File: config.mk
export PLATFORM = asap7
export DESIGN_NAME = rocketcpu_dma
export DESIGN_NICKNAME = d
export VERILOG_FILES = /design/src/rtl/rocketcpu_pkg.sv /design/src/rtl/rocketcpu_dma_regs.sv /design/src/rtl/rocketcpu_dma.sv
export SDC_FILE = /design/constraint.sdc
export NUM_CORES = 1
export LEC_CHECK = 0
export ABC_AREA = 0
export ABC_CLOCK_PERIOD_IN_PS = 260
export BUFFER_PORTS_ARGS = -buffer_cell BUFx2_ASAP7_75t_R
export CAP_MARGIN = 25
export CELL_PAD_IN_SITES_DETAIL_PLACEMENT = 1
export CELL_PAD_IN_SITES_GLOBAL_PLACEMENT = 1
export CORE_ASPECT_RATIO = 1.5
export CORE_UTILIZATION = 40
export CORNER = BC
export CTS_CLUSTER_DIAMETER = 25
export DETAILED_ROUTE_END_ITERATION = 12
export PLACE_DENSITY = 0.77
export SLEW_MARGIN = 15
export SYNTH_ARGS = -nofsm -noshare
export SYNTH_HDL_FRONTEND = slang
export SYNTH_SLANG_ARGS = --single-unit
export TNS_END_PERCENT = 5
File: constraint.sdc
# times in ps, capacitances in fF
create_clock -name i_wb_clk -period 260 [get_ports i_wb_clk]
set_input_delay 13 -clock i_wb_clk [delete_from_list [all_inputs] [get_ports i_wb_clk]]
set_output_delay 13 -clock i_wb_clk [all_outputs]
set_load 1 [all_outputs]
File: src/rtl/rocketcpu_pkg.sv
// Shared definitions for the word-copy DMA: register map, CTRL bits, FSM encoding.
// No logic; constants and types only.
// Initiator request bundle is kept as one packed struct so it registers as a unit.
package rocketcpu_pkg;

  // Slave register offsets, decoded from adr[3:2]
  localparam logic [1:0] REG_SRC  = 2'd0;
  localparam logic [1:0] REG_DST  = 2'd1;
  localparam logic [1:0] REG_LEN  = 2'd2;
  localparam logic [1:0] REG_CTRL = 2'd3;

  // CTRL write bits
  localparam int CTRL_START    = 0;
  localparam int CTRL_IRQ_EN   = 1;
  localparam int CTRL_CLR_DONE = 2;
  localparam int CTRL_ABORT    = 3;

  // CTRL read (status) bits
  localparam int STAT_BUSY   = 0;
  localparam int STAT_DONE   = 1;
  localparam int STAT_IRQ_EN = 2;

  typedef enum logic [1:0] {
    IDLE = 2'd0,
    RD   = 2'd1,
    WR   = 2'd2
  } dma_state_t;

  // Registered initiator request
  typedef struct packed {
    logic        cyc;
    logic        we;
    logic [31:0] adr;
    logic [31:0] dat;
  } m_req_t;

endpackage

File: src/rtl/rocketcpu_dma_regs.sv
// Wishbone slave register file for the DMA: SRC/DST/LEN/CTRL plus done/irq_en state.
// Latency: ack and read data registered, one cycle after cyc rises; single ack per cyc.
// Backpressure: none; every access is acked once, writes to busy-locked registers are dropped.
module rocketcpu_dma_regs
  import rocketcpu_pkg::*;
#(
  parameter int LEN_W = 16
) (
  input  logic             wb_clk,
  input  logic             reset,
  input  logic [31:0]      i_wb_adr,
  input  logic [31:0]      i_wb_dat,
  input  logic [3:0]       i_wb_sel,
  input  logic             i_wb_we,
  input  logic             i_wb_cyc,
  output logic [31:0]      o_wb_rdt,
  output logic             o_wb_ack,
  input  logic             busy,
  input  logic             done_set,
  output logic [31:0]      src,
  output logic [31:0]      dst,
  output logic [LEN_W-1:0] len,
  output logic             irq_en,
  output logic             done,
  output logic             start,
  output logic             abort
);

  logic        cyc_q;
  logic        wb_hit;
  logic        wr_en;
  logic        ctrl_wr;
  logic [1:0]  reg_sel;
  logic [31:0] rd_mux;

  // Address bits outside [3:2] and byte selects carry no meaning here
  wire unused_ok = &{1'b0, i_wb_sel, i_wb_adr[31:4], i_wb_adr[1:0]};

  // An access is served only on the rising edge of cyc, so a held cyc cannot double-ack
  assign wb_hit  = i_wb_cyc & ~cyc_q;
  assign wr_en   = wb_hit & i_wb_we;
  assign reg_sel = i_wb_adr[3:2];
  assign ctrl_wr = wr_en & (reg_sel == REG_CTRL);
  assign start   = ctrl_wr & i_wb_dat[CTRL_START] & ~busy;
  assign abort   = ctrl_wr & i_wb_dat[CTRL_ABORT] & busy;

  // Read mux; LEN is zero-extended
  always_comb begin
    rd_mux = 32'd0;
    case (reg_sel)
      REG_SRC:  rd_mux = src;
      REG_DST:  rd_mux = dst;
      REG_LEN:  rd_mux = {{(32 - LEN_W){1'b0}}, len};
      default: begin
        rd_mux[STAT_BUSY]   = busy;
        rd_mux[STAT_DONE]   = done;
        rd_mux[STAT_IRQ_EN] = irq_en;
      end
    endcase
  end

  // Slave handshake: one-cycle ack, read data only while ack is high
  always_ff @(posedge wb_clk) begin
    if (reset) begin
      cyc_q    <= 1'b0;
      o_wb_ack <= 1'b0;
      o_wb_rdt <= 32'd0;
    end else begin
      cyc_q    <= i_wb_cyc;
      o_wb_ack <= wb_hit;
      o_wb_rdt <= (wb_hit & ~i_wb_we) ? rd_mux : 32'd0;
    end
  end

  // Register file; address registers are locked while a transfer runs
  always_ff @(posedge wb_clk) begin
    if (reset) begin
      src    <= 32'd0;
      dst    <= 32'd0;
      len    <= '0;
      irq_en <= 1'b0;
      done   <= 1'b0;
    end else begin
      if (wr_en && !busy) begin
        case (reg_sel)
          REG_SRC: src <= {i_wb_dat[31:2], 2'b00};
          REG_DST: dst <= {i_wb_dat[31:2], 2'b00};
          REG_LEN: len <= i_wb_dat[LEN_W-1:0];
          default: ;
        endcase
      end
      if (ctrl_wr) irq_en <= i_wb_dat[CTRL_IRQ_EN];
      // Completion beats start (zero-length start completes at once); start beats clear
      if (done_set)                            done <= 1'b1;
      else if (start)                          done <= 1'b0;
      else if (ctrl_wr && i_wb_dat[CTRL_CLR_DONE]) done <= 1'b0;
    end
  end

endmodule

File: src/rtl/rocketcpu_dma.sv
// Single-channel word-copy DMA: reads SRC, writes DST, LEN words, irq on completion.
// Latency: 2 bus transactions per word, each followed by a one-cycle cyc gap (4 cycles/word at zero wait).
// Backpressure: holds cyc/adr/we/dat stable until i_m_ack; abort waits for the in-flight ack.
module rocketcpu_dma
  import rocketcpu_pkg::*;
#(
  parameter int LEN_W = 16
) (
  input  logic        i_wb_clk,
  input  logic        reset,
  input  logic [31:0] i_wb_adr,
  input  logic [31:0] i_wb_dat,
  input  logic [3:0]  i_wb_sel,
  input  logic        i_wb_we,
  input  logic        i_wb_cyc,
  output logic [31:0] o_wb_rdt,
  output logic        o_wb_ack,
  output logic [31:0] o_m_adr,
  output logic [31:0] o_m_dat,
  output logic [3:0]  o_m_sel,
  output logic        o_m_we,
  output logic        o_m_cyc,
  input  logic [31:0] i_m_rdt,
  input  logic        i_m_ack,
  output logic        o_irq
);

  dma_state_t       state;
  m_req_t           req;
  logic [31:0]      src, dst, addr_src, addr_dst, rbuf;
  logic [LEN_W-1:0] len, count;
  logic             irq_en, done, start, abort, busy, done_set;
  logic             abort_pend, abort_any, m_done, gap_abort, last_xfer;

  rocketcpu_dma_regs #(.LEN_W(LEN_W)) u_regs (
    .wb_clk   (i_wb_clk),
    .reset    (reset),
    .i_wb_adr (i_wb_adr),
    .i_wb_dat (i_wb_dat),
    .i_wb_sel (i_wb_sel),
    .i_wb_we  (i_wb_we),
    .i_wb_cyc (i_wb_cyc),
    .o_wb_rdt (o_wb_rdt),
    .o_wb_ack (o_wb_ack),
    .busy     (busy),
    .done_set (done_set),
    .src      (src),
    .dst      (dst),
    .len      (len),
    .irq_en   (irq_en),
    .done     (done),
    .start    (start),
    .abort    (abort)
  );

  assign busy      = (state != IDLE);
  assign abort_any = abort_pend | abort;
  assign m_done    = req.cyc & i_m_ack;
  // An abort seen during the inter-transaction gap stops before issuing anything new
  assign gap_abort = busy & ~req.cyc & abort_any;
  assign last_xfer = m_done & (((state == RD) & abort_any) |
                               ((state == WR) & ((count == LEN_W'(1)) | abort_any)));
  assign done_set  = ((state == IDLE) & start & (len == '0)) | last_xfer | gap_abort;

  assign o_m_cyc = req.cyc;
  assign o_m_we  = req.we;
  assign o_m_adr = req.adr;
  assign o_m_dat = req.dat;
  assign o_m_sel = 4'hF;
  assign o_irq   = done & irq_en;

  // Copy FSM: IDLE -> RD -> gap -> WR -> gap -> RD ... with registered initiator request
  always_ff @(posedge i_wb_clk) begin
    if (reset) begin
      state      <= IDLE;
      req        <= '0;
      addr_src   <= 32'd0;
      addr_dst   <= 32'd0;
      count      <= '0;
      rbuf       <= 32'd0;
      abort_pend <= 1'b0;
    end else begin
      if (abort) abort_pend <= 1'b1;
      case (state)
        IDLE: begin
          if (start) begin
            addr_src   <= src;
            addr_dst   <= dst;
            count      <= len;
            abort_pend <= 1'b0;
            if (len != '0) begin
              state   <= RD;
              req.cyc <= 1'b1;
              req.we  <= 1'b0;
              req.adr <= src;
            end
          end
        end
        RD: begin
          if (!req.cyc) begin
            if (abort_any) begin
              state <= IDLE;
            end else begin
              req.cyc <= 1'b1;
              req.we  <= 1'b0;
              req.adr <= addr_src;
            end
          end else if (i_m_ack) begin
            rbuf    <= i_m_rdt;
            req.cyc <= 1'b0;
            state   <= abort_any ? IDLE : WR;
          end
        end
        WR: begin
          if (!req.cyc) begin
            if (abort_any) begin
              state <= IDLE;
            end else begin
              req.cyc <= 1'b1;
              req.we  <= 1'b1;
              req.adr <= addr_dst;
              req.dat <= rbuf;
            end
          end else if (i_m_ack) begin
            req.cyc  <= 1'b0;
            req.we   <= 1'b0;
            addr_src <= addr_src + 32'd4;
            addr_dst <= addr_dst + 32'd4;
            count    <= count - LEN_W'(1);
            state    <= ((count == LEN_W'(1)) || abort_any) ? IDLE : RD;
          end
        end
        default: state <= IDLE;
      endcase
    end
  end

endmodule

==> results of run 1 <==
==> state kept, by name, indices dropped and copies added (netlist names), 2 cells and up <==
signal           cells
o_m_dat             32
rbuf                32
u_regs.o_wb_rdt     32
addr_dst            30
addr_src            30
o_m_adr             30
u_regs.dst          30
u_regs.src          30
count               16
u_regs.len          16
state                2
==> through the flow <==
stage               worst slack (ps)  setup TNS, ps  total power, mW  instances  util, %
finish                         -6.51          -9.80             3.29       2204     48.7
floorplan                       6.74              0             1.95       1599        -
detailed placement              10.2              0             2.02       1921     43.8
CTS                             3.69              0             3.30       2203     48.7
global route                   -2.51          -2.51             3.36       2204     48.7
global placement                11.8              0             2.01       1921     43.8
==> routing by layer <==
metal / track usage [%] / share of wire [%] / up-vias
M2: 24.8 / 38 / 9504
M3: 24.6 / 53 / 847
M4: 1.76 / 7.6 / 78
M1: - / - / 6392
M6: 0 / 0 / 0
M5: 1.75 / 1.9 / 0
M7: 0 / 0 / -
==> worst paths after layout <==
path | from | to | slack (ps) | cells past startpoint
min reg2reg | o_m_adr[6] | o_m_adr[6] | 48 | 3
max | state[0] | addr_src[21] | -7 | 6
max reg2reg | state[0] | addr_src[21] | -7 | 6
min | i_wb_dat[16] | u_regs.src[16] | 4 | 5
==> cells by family after synthesis <==
family / after synthesis
AO/OA/AOI/OAI: 516
AND/OR/NAND/NOR: 454
XOR/XNOR: 1
other: 2
buffers and inverters: 335
flip-flops: 287
==> power by group through the flow <==
stage	logic (mW)	clock network, mW	registers [mW]
finish	0.304	1.26	1.73
global route	0.317	1.31	1.73
detailed placement	0.232	0	1.78
global placement	0.229	0	1.78
floorplan	0.171	0	1.78
CTS	0.301	1.27	1.73
==> cell type report <==
class                   count  area (um2)  area share (%)
repair buffers            518        40.2            16.2
flip-flops and latches    287        83.7            33.8
clock inverters             2       0.423           0.171
multi-input cells         971         103            41.5
tie cells                   6       0.262           0.106
inverters                 190        8.35            3.37
well taps                 204        5.95            2.40
clock buffers              26        6.21            2.51
==> synthesized netlist by cell type (2+ instances only) <==
| master | number |
|---|---|
| DFFHQNx1 | 287 |
| NAND2x1 | 204 |
| OA211x2 | 196 |
| INVx1 | 190 |
| BUFx2 | 134 |
| AO21x1 | 96 |
| AND2x2 | 59 |
| OA21x2 | 50 |
| OR3x1 | 42 |
| OR4x1 | 41 |
| OAI22x1 | 35 |
| NOR2x1 | 28 |
| OAI21x1 | 28 |
| AND3x1 | 26 |
| AOI21x1 | 23 |
| OA222x2 | 22 |
| AO22x1 | 18 |
| AO32x1 | 15 |
| AND4x1 | 13 |
| OR2x2 | 12 |
| OR5x1 | 12 |
| AO221x1 | 11 |
| AOI211x1 | 9 |
| AND5x1 | 5 |
| AOI22x1 | 5 |
| AOI221x1 | 4 |
| BUFx6f | 4 |
| NAND3x1 | 4 |
| BUFx5 | 3 |
| OR4x2 | 3 |
| BUFx3 | 2 |
| NOR3x1 | 2 |
| OA22x2 | 2 |
| OR3x2 | 2 |
==> what timing repair did <==
| item | 4_1_cts | 5_1_grt |
|---|---|---|
| resized for setup | 0 | 4 |
| hold buffers | 254 | 1 |
| setup buffers | 0 | 0 |
| endpoints found under the hold margin | 140 | 1 |
| endpoints found under the setup margin | 0 | 7 |
==> worst max-delay path, cell delays in order, from the launching register on <==
cell and delay (ps):
DFFHQNx1 61, NAND2x2 27, BUFx6f 24, NOR3x2 39, AND3x1 22, AO21x1 18
AOI221x1 12
==> flow_metrics.env, run 1 <==
export IMPL_outcome="finished with violations"
export IMPL_violations="setup timing"
export IMPL_synth_area_top_cells="DFFHQNx1 (41%), OA211x2 (11%), NAND2x1 (8.7%)"
export IMPL_ant_nets=0
export IMPL_hold_path_class="input port to flop"
export IMPL_report_final_slew_viol_count=0
export IMPL_fin_nets=2095
export IMPL_setup_ws_ps=-6.51
export IMPL_m2_length_mm=2.15
export IMPL_fp_dieH_um=29.8
export IMPL_drc=0
export IMPL_switching_share_pct=23.5
export IMPL_dpl_cell_area_um2=223
export IMPL_route_m4_wl_um=435
export IMPL_endpoint_kind="flop"
export IMPL_fin_worst_skew_ps=6.62
export IMPL_nFillCells=3410
export IMPL_num_vias=16800
export IMPL_area_delta_synth_final_pct=20.5
export IMPL_layout_min_cycle_time_ps=267
export IMPL_pwr_share_clk_pct=38.4
export IMPL_fin_crit_sh_pct=103
export IMPL_io_buffers=168
export IMPL_start_util_pct=40.4
export IMPL_row_count=102
export IMPL_tightest_slew_ps=149
export IMPL_worst_path_max_fanout=59
export IMPL_start_kind="flop"
export IMPL_p_seq_share_pct=52.4
export IMPL_power_density_mw_per_mm2=13300
export IMPL_cts_buffer_depth=3
export IMPL_finalInstanceArea_um2=248
export IMPL_syn_inst=1595
export IMPL_ios=209
export IMPL_whs_ps=3.84
export IMPL_grt_total_usage_pct=11.0
export IMPL_ys_types=42
export IMPL_p_int_mw=2.52
export IMPL_cts_tree="built"
export IMPL_syn_area_per_cell_um2=0.129
export IMPL_drv_cap=0
export IMPL_rsz0062_at_grt="true"
export IMPL_synth_comb_area_leader="compound AO/OA/AOI/OAI gates"
export IMPL_grt_pass1_vias=16000
export IMPL_wirelength_mm=5.71
export IMPL_ys_flop_type="DFFHQNx1"
export IMPL_grt_first_pass_wirelength_mm=8.71
export IMPL_fmax_mhz=3750
export IMPL_ys_seq_area_share_pct=40.7
export IMPL_synthSimpleGateAreaFrac_pct=20.2
export IMPL_clock_sinks=287
export IMPL_p_leak_nw=170
export IMPL_yosys_warnings=1
export IMPL_synth_top_area_share_pct=40.7
export IMPL_die_area_um2=611
export IMPL_hold_viol=0
export IMPL_ys_seq_elements=287
export IMPL_overflow=0
export IMPL_synth_fa_ha_area_share_pct=0
export IMPL_final_cell_mix="BUFx2 (425), DFFHQNx1 (286), NAND2x1 (203)"
export IMPL_drive_gt1_share_pct=45.3
export IMPL_netlist_area_um2=206
export IMPL_p_comb_share_pct=9.2
export IMPL_ys_async_sr_fraction_pct=0
export IMPL_grt_start_max_net_pins=97
export IMPL_worstPathArrival_ps=315
export IMPL_wl_per_cell_um=2.59
export IMPL_crit_required_ps=308
export IMPL_hpwl_mm=3.84
export IMPL_cts_root_buffer="BUFx8"
export IMPL_wl_m3_mm=3.01
export IMPL_final_common_cell="BUFx2"
export IMPL_synth_compound_area_share_pct=29.5
export IMPL_clk_latency_ps=67
export IMPL_clk_pin_slew_ps=15
export IMPL_drtPass1Iterations=4
export IMPL_viasPerCell=7.63
export IMPL_p_switching_mw=0.775
export IMPL_n_antenna_cell=0
export IMPL_routabilityCongestion=0.571
export IMPL_cts_made_buffers=16
export IMPL_path_class="flop to flop"
export IMPL_synth_xor_area_share_pct=0.0780
export IMPL_htreeDepth=1
export IMPL_ir_worst_vdd_mv=5.38
export IMPL_first_iter_violations=433
export IMPL_synth_largest_area_cell="DFFHQNx1"
export IMPL_setup_viol=3
export IMPL_slew_headroom_pct=53.3
export IMPL_die_x_um=20.5
export IMPL_core_area_um2=509
Power figures use the tool's default switching activity.
==> inputs of run 2 (changes only) <==
--- a/config.mk
+++ b/config.mk
@@ -12,11 +12,11 @@
 export CELL_PAD_IN_SITES_DETAIL_PLACEMENT = 1
 export CELL_PAD_IN_SITES_GLOBAL_PLACEMENT = 1
 export CORE_ASPECT_RATIO = 1.5
-export CORE_UTILIZATION = 40
+export CORE_UTILIZATION = 35
 export CORNER = BC
 export CTS_CLUSTER_DIAMETER = 25
 export DETAILED_ROUTE_END_ITERATION = 12
-export PLACE_DENSITY = 0.77
+export PLACE_DENSITY = 0.69
 export SLEW_MARGIN = 15
 export SYNTH_ARGS = -nofsm -noshare
 export SYNTH_HDL_FRONTEND = slang
==> run 2 against run 1 <==
Effect of this change: the run now ends clean; non-clock buffer count increased by 12; hold slack worse by 0.97 ps; critical path depth increased by 1; critical endpoint is now addr_dst[21]; highest routed layer unchanged.
==> flow_metrics.env, run 2 (synthesized netlist as in run 1, its figures left out) <==
export IMPL_wl_per_cell_um=2.59
export IMPL_fin_worst_skew_ps=6.98
export IMPL_outcome="finished, final reports clean"
export IMPL_fmax_mhz=3940
export IMPL_routabilityCongestion=0.580
export IMPL_grt_util_m2_pct=21.9
export IMPL_cts_buffer_depth=3
export IMPL_num_vias=16600
export IMPL_row_count=109
export IMPL_start_util_pct=35.4
export IMPL_grt_start_max_net_pins=69
export IMPL_core_area_um2=582
export IMPL_cts_made_buffers=16
export IMPL_tightest_slew_ps=127
export IMPL_dpl_cell_area_um2=223
export IMPL_grt_first_pass_wirelength_mm=8.79
export IMPL_grt_pass1_vias=16000
export IMPL_report_final_slew_viol_count=0
export IMPL_die_x_um=21.8
export IMPL_grt_use_m3_pct=21.9
export IMPL_slew_headroom_pct=60.2
export IMPL_clk_latency_ps=67
export IMPL_power_density_mw_per_mm2=13300
export IMPL_drc=0
export IMPL_first_iter_violations=456
export IMPL_ios=209
export IMPL_htreeDepth=1
export IMPL_grt_use_m4_pct=1.40
export IMPL_drtPass1Iterations=4
export IMPL_overflow=0
export IMPL_io_buffers=168
export IMPL_clk_pin_slew_ps=17
export IMPL_cts_root_buffer="BUFx8"
export IMPL_start_kind="flop"
export IMPL_fp_dieH_um=31.7
export IMPL_final_cells=2229
export IMPL_layout_min_cycle_time_ps=254
export IMPL_seq_area_um2=83.7
export IMPL_worst_path_max_fanout=8
export IMPL_clock_sinks=287
export IMPL_ir_worst_vdd_mv=5.64
export IMPL_path_class="flop to flop"
export IMPL_endpoint_kind="flop"
export IMPL_die_area_um2=691
export IMPL_rsz0062_at_grt="false"
export IMPL_hold_path_class="input port to flop"
export IMPL_drv_cap=0
export IMPL_area_delta_synth_final_pct=21.3
export IMPL_fin_crit_sh_pct=97.6
export IMPL_wirelength_mm=5.77
export IMPL_grt_total_usage_pct=9.79
export IMPL_n_antenna_cell=0
export IMPL_final_cell_mix="BUFx2 (439), DFFHQNx1 (287), NAND2x1 (203)"
export IMPL_viasPerCell=7.43
export IMPL_crit_required_ps=315
export IMPL_nFillCells=3685
export IMPL_p_leak_nw=170
export IMPL_final_core_util_pct=42.9
export IMPL_top_usage_layer="M2"
export IMPL_hpwl_mm=4.00
export IMPL_finalInstanceArea_um2=250
export IMPL_ant_nets=0
export IMPL_cts_tree="built"
export IMPL_fin_nets=2107
export IMPL_setup_viol=0
export IMPL_power_total_mw=3.32
export IMPL_multi_input_area_um2=103
export IMPL_hold_viol=0
export IMPL_pre_cts_ws_ps=-0.861
export IMPL_final_common_cell="BUFx2"
export IMPL_worstPathArrival_ps=309
export IMPL_dpl_cell_count=1932
export IMPL_setup_ws_ps=6.25
export IMPL_drive_gt1_share_pct=45.5
export IMPL_cts_setup_buffers=0
-- run 2: changes by cell type in the layout (fill, tap and decap cells not counted), moves of 2 or more --
cell and delta:
BUFx2 +14, BUFx3 -8, BUFx6f +5, BUFx4f -3
INVx3 +2, OR4x1 -2, OR4x2 +2
-- run 2: cell type report --
| cell class | count | area share (%) |
|---|---|---|
| timing repair buffer | 530 | 16.6 |
| tap | 218 | 2.55 |
| tie | 6 | 0.105 |
| sequential | 287 | 33.5 |
| multi-input combinational | 971 | 41.2 |
| inverter | 190 | 3.34 |
| clock buffer | 22 | 2.40 |
| clock inverter | 5 | 0.356 |
-- run 2: repair_timing --
item / CTS / global route
hold buffers: 269 / 1
endpoints found under the setup margin: 0 / 3
resized for setup: 0 / 2
hold endpoints to repair: 165 / 1
-- run 2: power breakdown --
group	switching (mW)	total (mW)	internal (mW)
Clock	0.626	1.29	0.660
Sequential	0.0274	1.73	1.70
Combinational	0.142	0.306	0.163
Total	0.796	3.32	2.52
-- run 2: final timing paths --
kind	cells after the start	slack, ps	startpoint	end
min	5	3	i_m_rdt[24]	rbuf[24]
max reg2reg	7	6	addr_dst[5]	addr_dst[21]
min reg2reg	3	47	o_m_adr[6]	o_m_adr[6]
max	7	6	addr_dst[5]	addr_dst[21]
-- run 2: per-layer routing --
metal	vias up	wire length [um]	share of wire (%)
M1	6416	-	-
M2	9332	2280	40
M3	732	3010	52
M4	89	344	6.0
M5	0	132	2.3
M6	0	0	0
M7	-	0	0
-- run 2: worst max-delay path: stages (launching register included) --
cell and delay [ps]:
DFFHQNx1 43, OR4x2 44, OR4x2 46, BUFx6f 21
OR3x1 26, OR4x1 31, OAI21x1 7, AO32x1 19
-- run 2: stage by stage --
| stage | TNS (ps) | hold slack [ps] |
|---|---|---|
| floorplan | 0 | 15.5 |
| global placement | 0 | 31.8 |
| detailed placement | -0.861 | 32.6 |
| CTS | 0 | 0.0758 |
| global route | 0 | 0.251 |
| finish | 0 | 2.88 |
==> inputs of run 3 (changes only) <==
--- a/config.mk
+++ b/config.mk
@@ -6,7 +6,7 @@
 export NUM_CORES = 1
 export LEC_CHECK = 0
 export ABC_AREA = 0
-export ABC_CLOCK_PERIOD_IN_PS = 260
+export ABC_CLOCK_PERIOD_IN_PS = 220
 export BUFFER_PORTS_ARGS = -buffer_cell BUFx2_ASAP7_75t_R
 export CAP_MARGIN = 25
 export CELL_PAD_IN_SITES_DETAIL_PLACEMENT = 1
@@ -16,7 +16,7 @@
 export CORNER = BC
 export CTS_CLUSTER_DIAMETER = 25
 export DETAILED_ROUTE_END_ITERATION = 12
-export PLACE_DENSITY = 0.69
+export PLACE_DENSITY = 0.72
 export SLEW_MARGIN = 15
 export SYNTH_ARGS = -nofsm -noshare
 export SYNTH_HDL_FRONTEND = slang
==> constraint.sdc (replaced) <==
# times in ps, capacitances in fF
create_clock -name i_wb_clk -period 220 [get_ports i_wb_clk]
set_input_delay 55 -clock i_wb_clk [delete_from_list [all_inputs] [get_ports i_wb_clk]]
set_output_delay 55 -clock i_wb_clk [all_outputs]
set_load 1 [all_outputs]
==> run 3 against run 2 <==
Effect of this change: the run now ends with setup timing unresolved; worst setup slack got worse by 25 ps; die area stayed put; hold slack better by 3.6 ps; combinational power down 2%; largest cell class unchanged.
==> flow_metrics.env, run 3 (synthesized netlist as in run 1, its figures left out) <==
export IMPL_max_stage_delay_ps=41
export IMPL_report_final_slew_viol_count=0
export IMPL_hpwl_mm=4.21
export IMPL_pre_cts_ws_ps=-34.1
export IMPL_fin_nets=1950
export IMPL_start_util_pct=35.4
export IMPL_seq_area_um2=83.7
export IMPL_cts_made_buffers=16
export IMPL_grt_start_max_net_pins=65
export IMPL_fp_dieH_um=31.7
export IMPL_wl_m3_mm=2.86
export IMPL_m2_length_mm=2.17
export IMPL_rsz0062_at_grt="true"
export IMPL_num_vias=15700
export IMPL_power_total_mw=3.80
export IMPL_die_area_um2=691
export IMPL_drive_gt1_share_pct=41.3
export IMPL_die_x_um=21.8
export IMPL_ant_nets=0
export IMPL_cp_cell_sequence="OR4x1, OR4x2, OR4x2, BUFx3, OR4x1, AO21x1, AOI21x1"
export IMPL_p_leak_nw=174
export IMPL_fin_crit_sh_pct=109
export IMPL_nFillCells=3549
export IMPL_htreeDepth=1
export IMPL_layout_min_cycle_time_ps=239
export IMPL_n_antenna_cell=0
export IMPL_power_density_mw_per_mm2=15800
export IMPL_cts_tree="built"
export IMPL_multi_input_area_um2=103
export IMPL_cts_buffer_depth=3
export IMPL_fin_worst_skew_ps=7.82
export IMPL_worst_path_max_fanout=6
export IMPL_critPathSlowestCell="DFFHQNx1"
export IMPL_path_class="flop to flop"
export IMPL_hold_viol=0
export IMPL_first_iter_violations=340
export IMPL_tightest_slew_ps=80.0
export IMPL_core_area_um2=582
export IMPL_worst_path_buf_inv=1
export IMPL_grt_first_pass_wirelength_mm=8.44
export IMPL_clk_latency_ps=68
export IMPL_clk_pin_slew_ps=17
export IMPL_routabilityCongestion=0.578
export IMPL_wl_per_cell_um=2.69
export IMPL_slew_headroom_pct=75.0
export IMPL_overflow=0
export IMPL_drc=0
export IMPL_grt_pass1_vias=15100
export IMPL_row_count=109
export IMPL_start_kind="flop"
export IMPL_area_delta_synth_final_pct=16.9
export IMPL_cts_root_buffer="BUFx8"
export IMPL_setup_viol=39
export IMPL_grt_total_usage_pct=9.49
export IMPL_final_common_cell="DFFHQNx1"
export IMPL_final_cell_mix="DFFHQNx1 (285), NAND2x1 (202), OA211x2 (196)"
export IMPL_setup_ws_ps=-18.7
export IMPL_ir_worst_vdd_mv=6.16
export IMPL_io_buffers=168
export IMPL_wirelength_mm=5.58
export IMPL_hold_path_class="input port to flop"
export IMPL_clock_sinks=287
export IMPL_worstPathArrival_ps=292
export IMPL_crit_required_ps=273
export IMPL_outcome="finished with violations"
export IMPL_drtPass1Iterations=4
export IMPL_violations="setup timing"
export IMPL_fmax_mhz=4190
export IMPL_route_m4_wl_um=393
export IMPL_cts_hold_buf=0
export IMPL_ios=209
export IMPL_cp_top_family="simple AND/OR/NAND/NOR gates"
export IMPL_viasPerCell=7.59
export IMPL_endpoint_kind="flop"
export IMPL_drv_cap=0
-- run 3: where the power goes --
part	total (mW)	switching, mW	internal (mW)
registers	2.04	0.0281	2.01
clock network	1.46	0.720	0.744
logic	0.299	0.155	0.145
total	3.80	0.903	2.90
-- run 3: metal layers --
layer  vias up  GRT usage, %  share of wire [%]
M1        6102             -                  -
M2        8827          21.0                 39
M3         693          20.7                 51
M4         108          1.97                7.0
M5           2          2.10                2.9
M6           0             0                  0
M7           -             0                  0
-- run 3: through the flow --
stage / util [%] / TNS, ps / hold WS (ps) / cells / cell area (um2)
2_1_floorplan: - / -1703 / 38.9 / 1599 / 206
3_3_place_gp: 40.1 / -3522 / 47.3 / 2037 / 233
3_5_place_dp: 40.1 / -4188 / 47.8 / 2037 / 233
4_1_cts: 41.3 / -298 / 2.37 / 2068 / 240
5_1_grt: 41.3 / -551 / 0.807 / 2072 / 240
6_report: 41.3 / -260 / 6.43 / 2072 / 240
-- run 3: final timing paths --
| check | start | to | slack (ps) | cells after the start |
|---|---|---|---|---|
| hold reg to reg | o_m_adr[6] | o_m_adr[6] | 48 | 3 |
| setup / recovery | addr_src[8] | addr_src[24] | -19 | 7 |
| setup reg to reg | addr_src[8] | addr_src[24] | -19 | 7 |
| hold / removal | i_m_rdt[23] | rbuf[23] | 6 | 2 |
-- run 3: layout make-up --
type	instances	share of cell area, %
Clock inverter	3	0.121
Inverter	190	3.48
Clock buffer	24	2.46
Sequential cell	287	34.8
Timing Repair Buffer	373	13.5
Multi-Input combinational cell	971	42.8
Tap cell	218	2.64
Tie cell	6	0.109
-- run 3: worst register-to-register path: cells and delay by family, from the launching register on --
| kind | cells | stage delay [ps] |
|---|---|---|
| AOI/OAI and AO/OA | 2 | 25 |
| buffers and inverters | 1 | 19 |
| DFF | 1 | 41 |
| and+or+nand+nor | 4 | 139 |
-- run 3: timing repair --
| item | 4_1_cts | 5_1_grt |
|---|---|---|
| setup buffers | 4 | 4 |
| gates resized for setup | 9 | 4 |
| setup endpoints to repair | 65 | 88 |
| gates cloned | 0 | 0 |
| pin swaps | 29 | 12 |
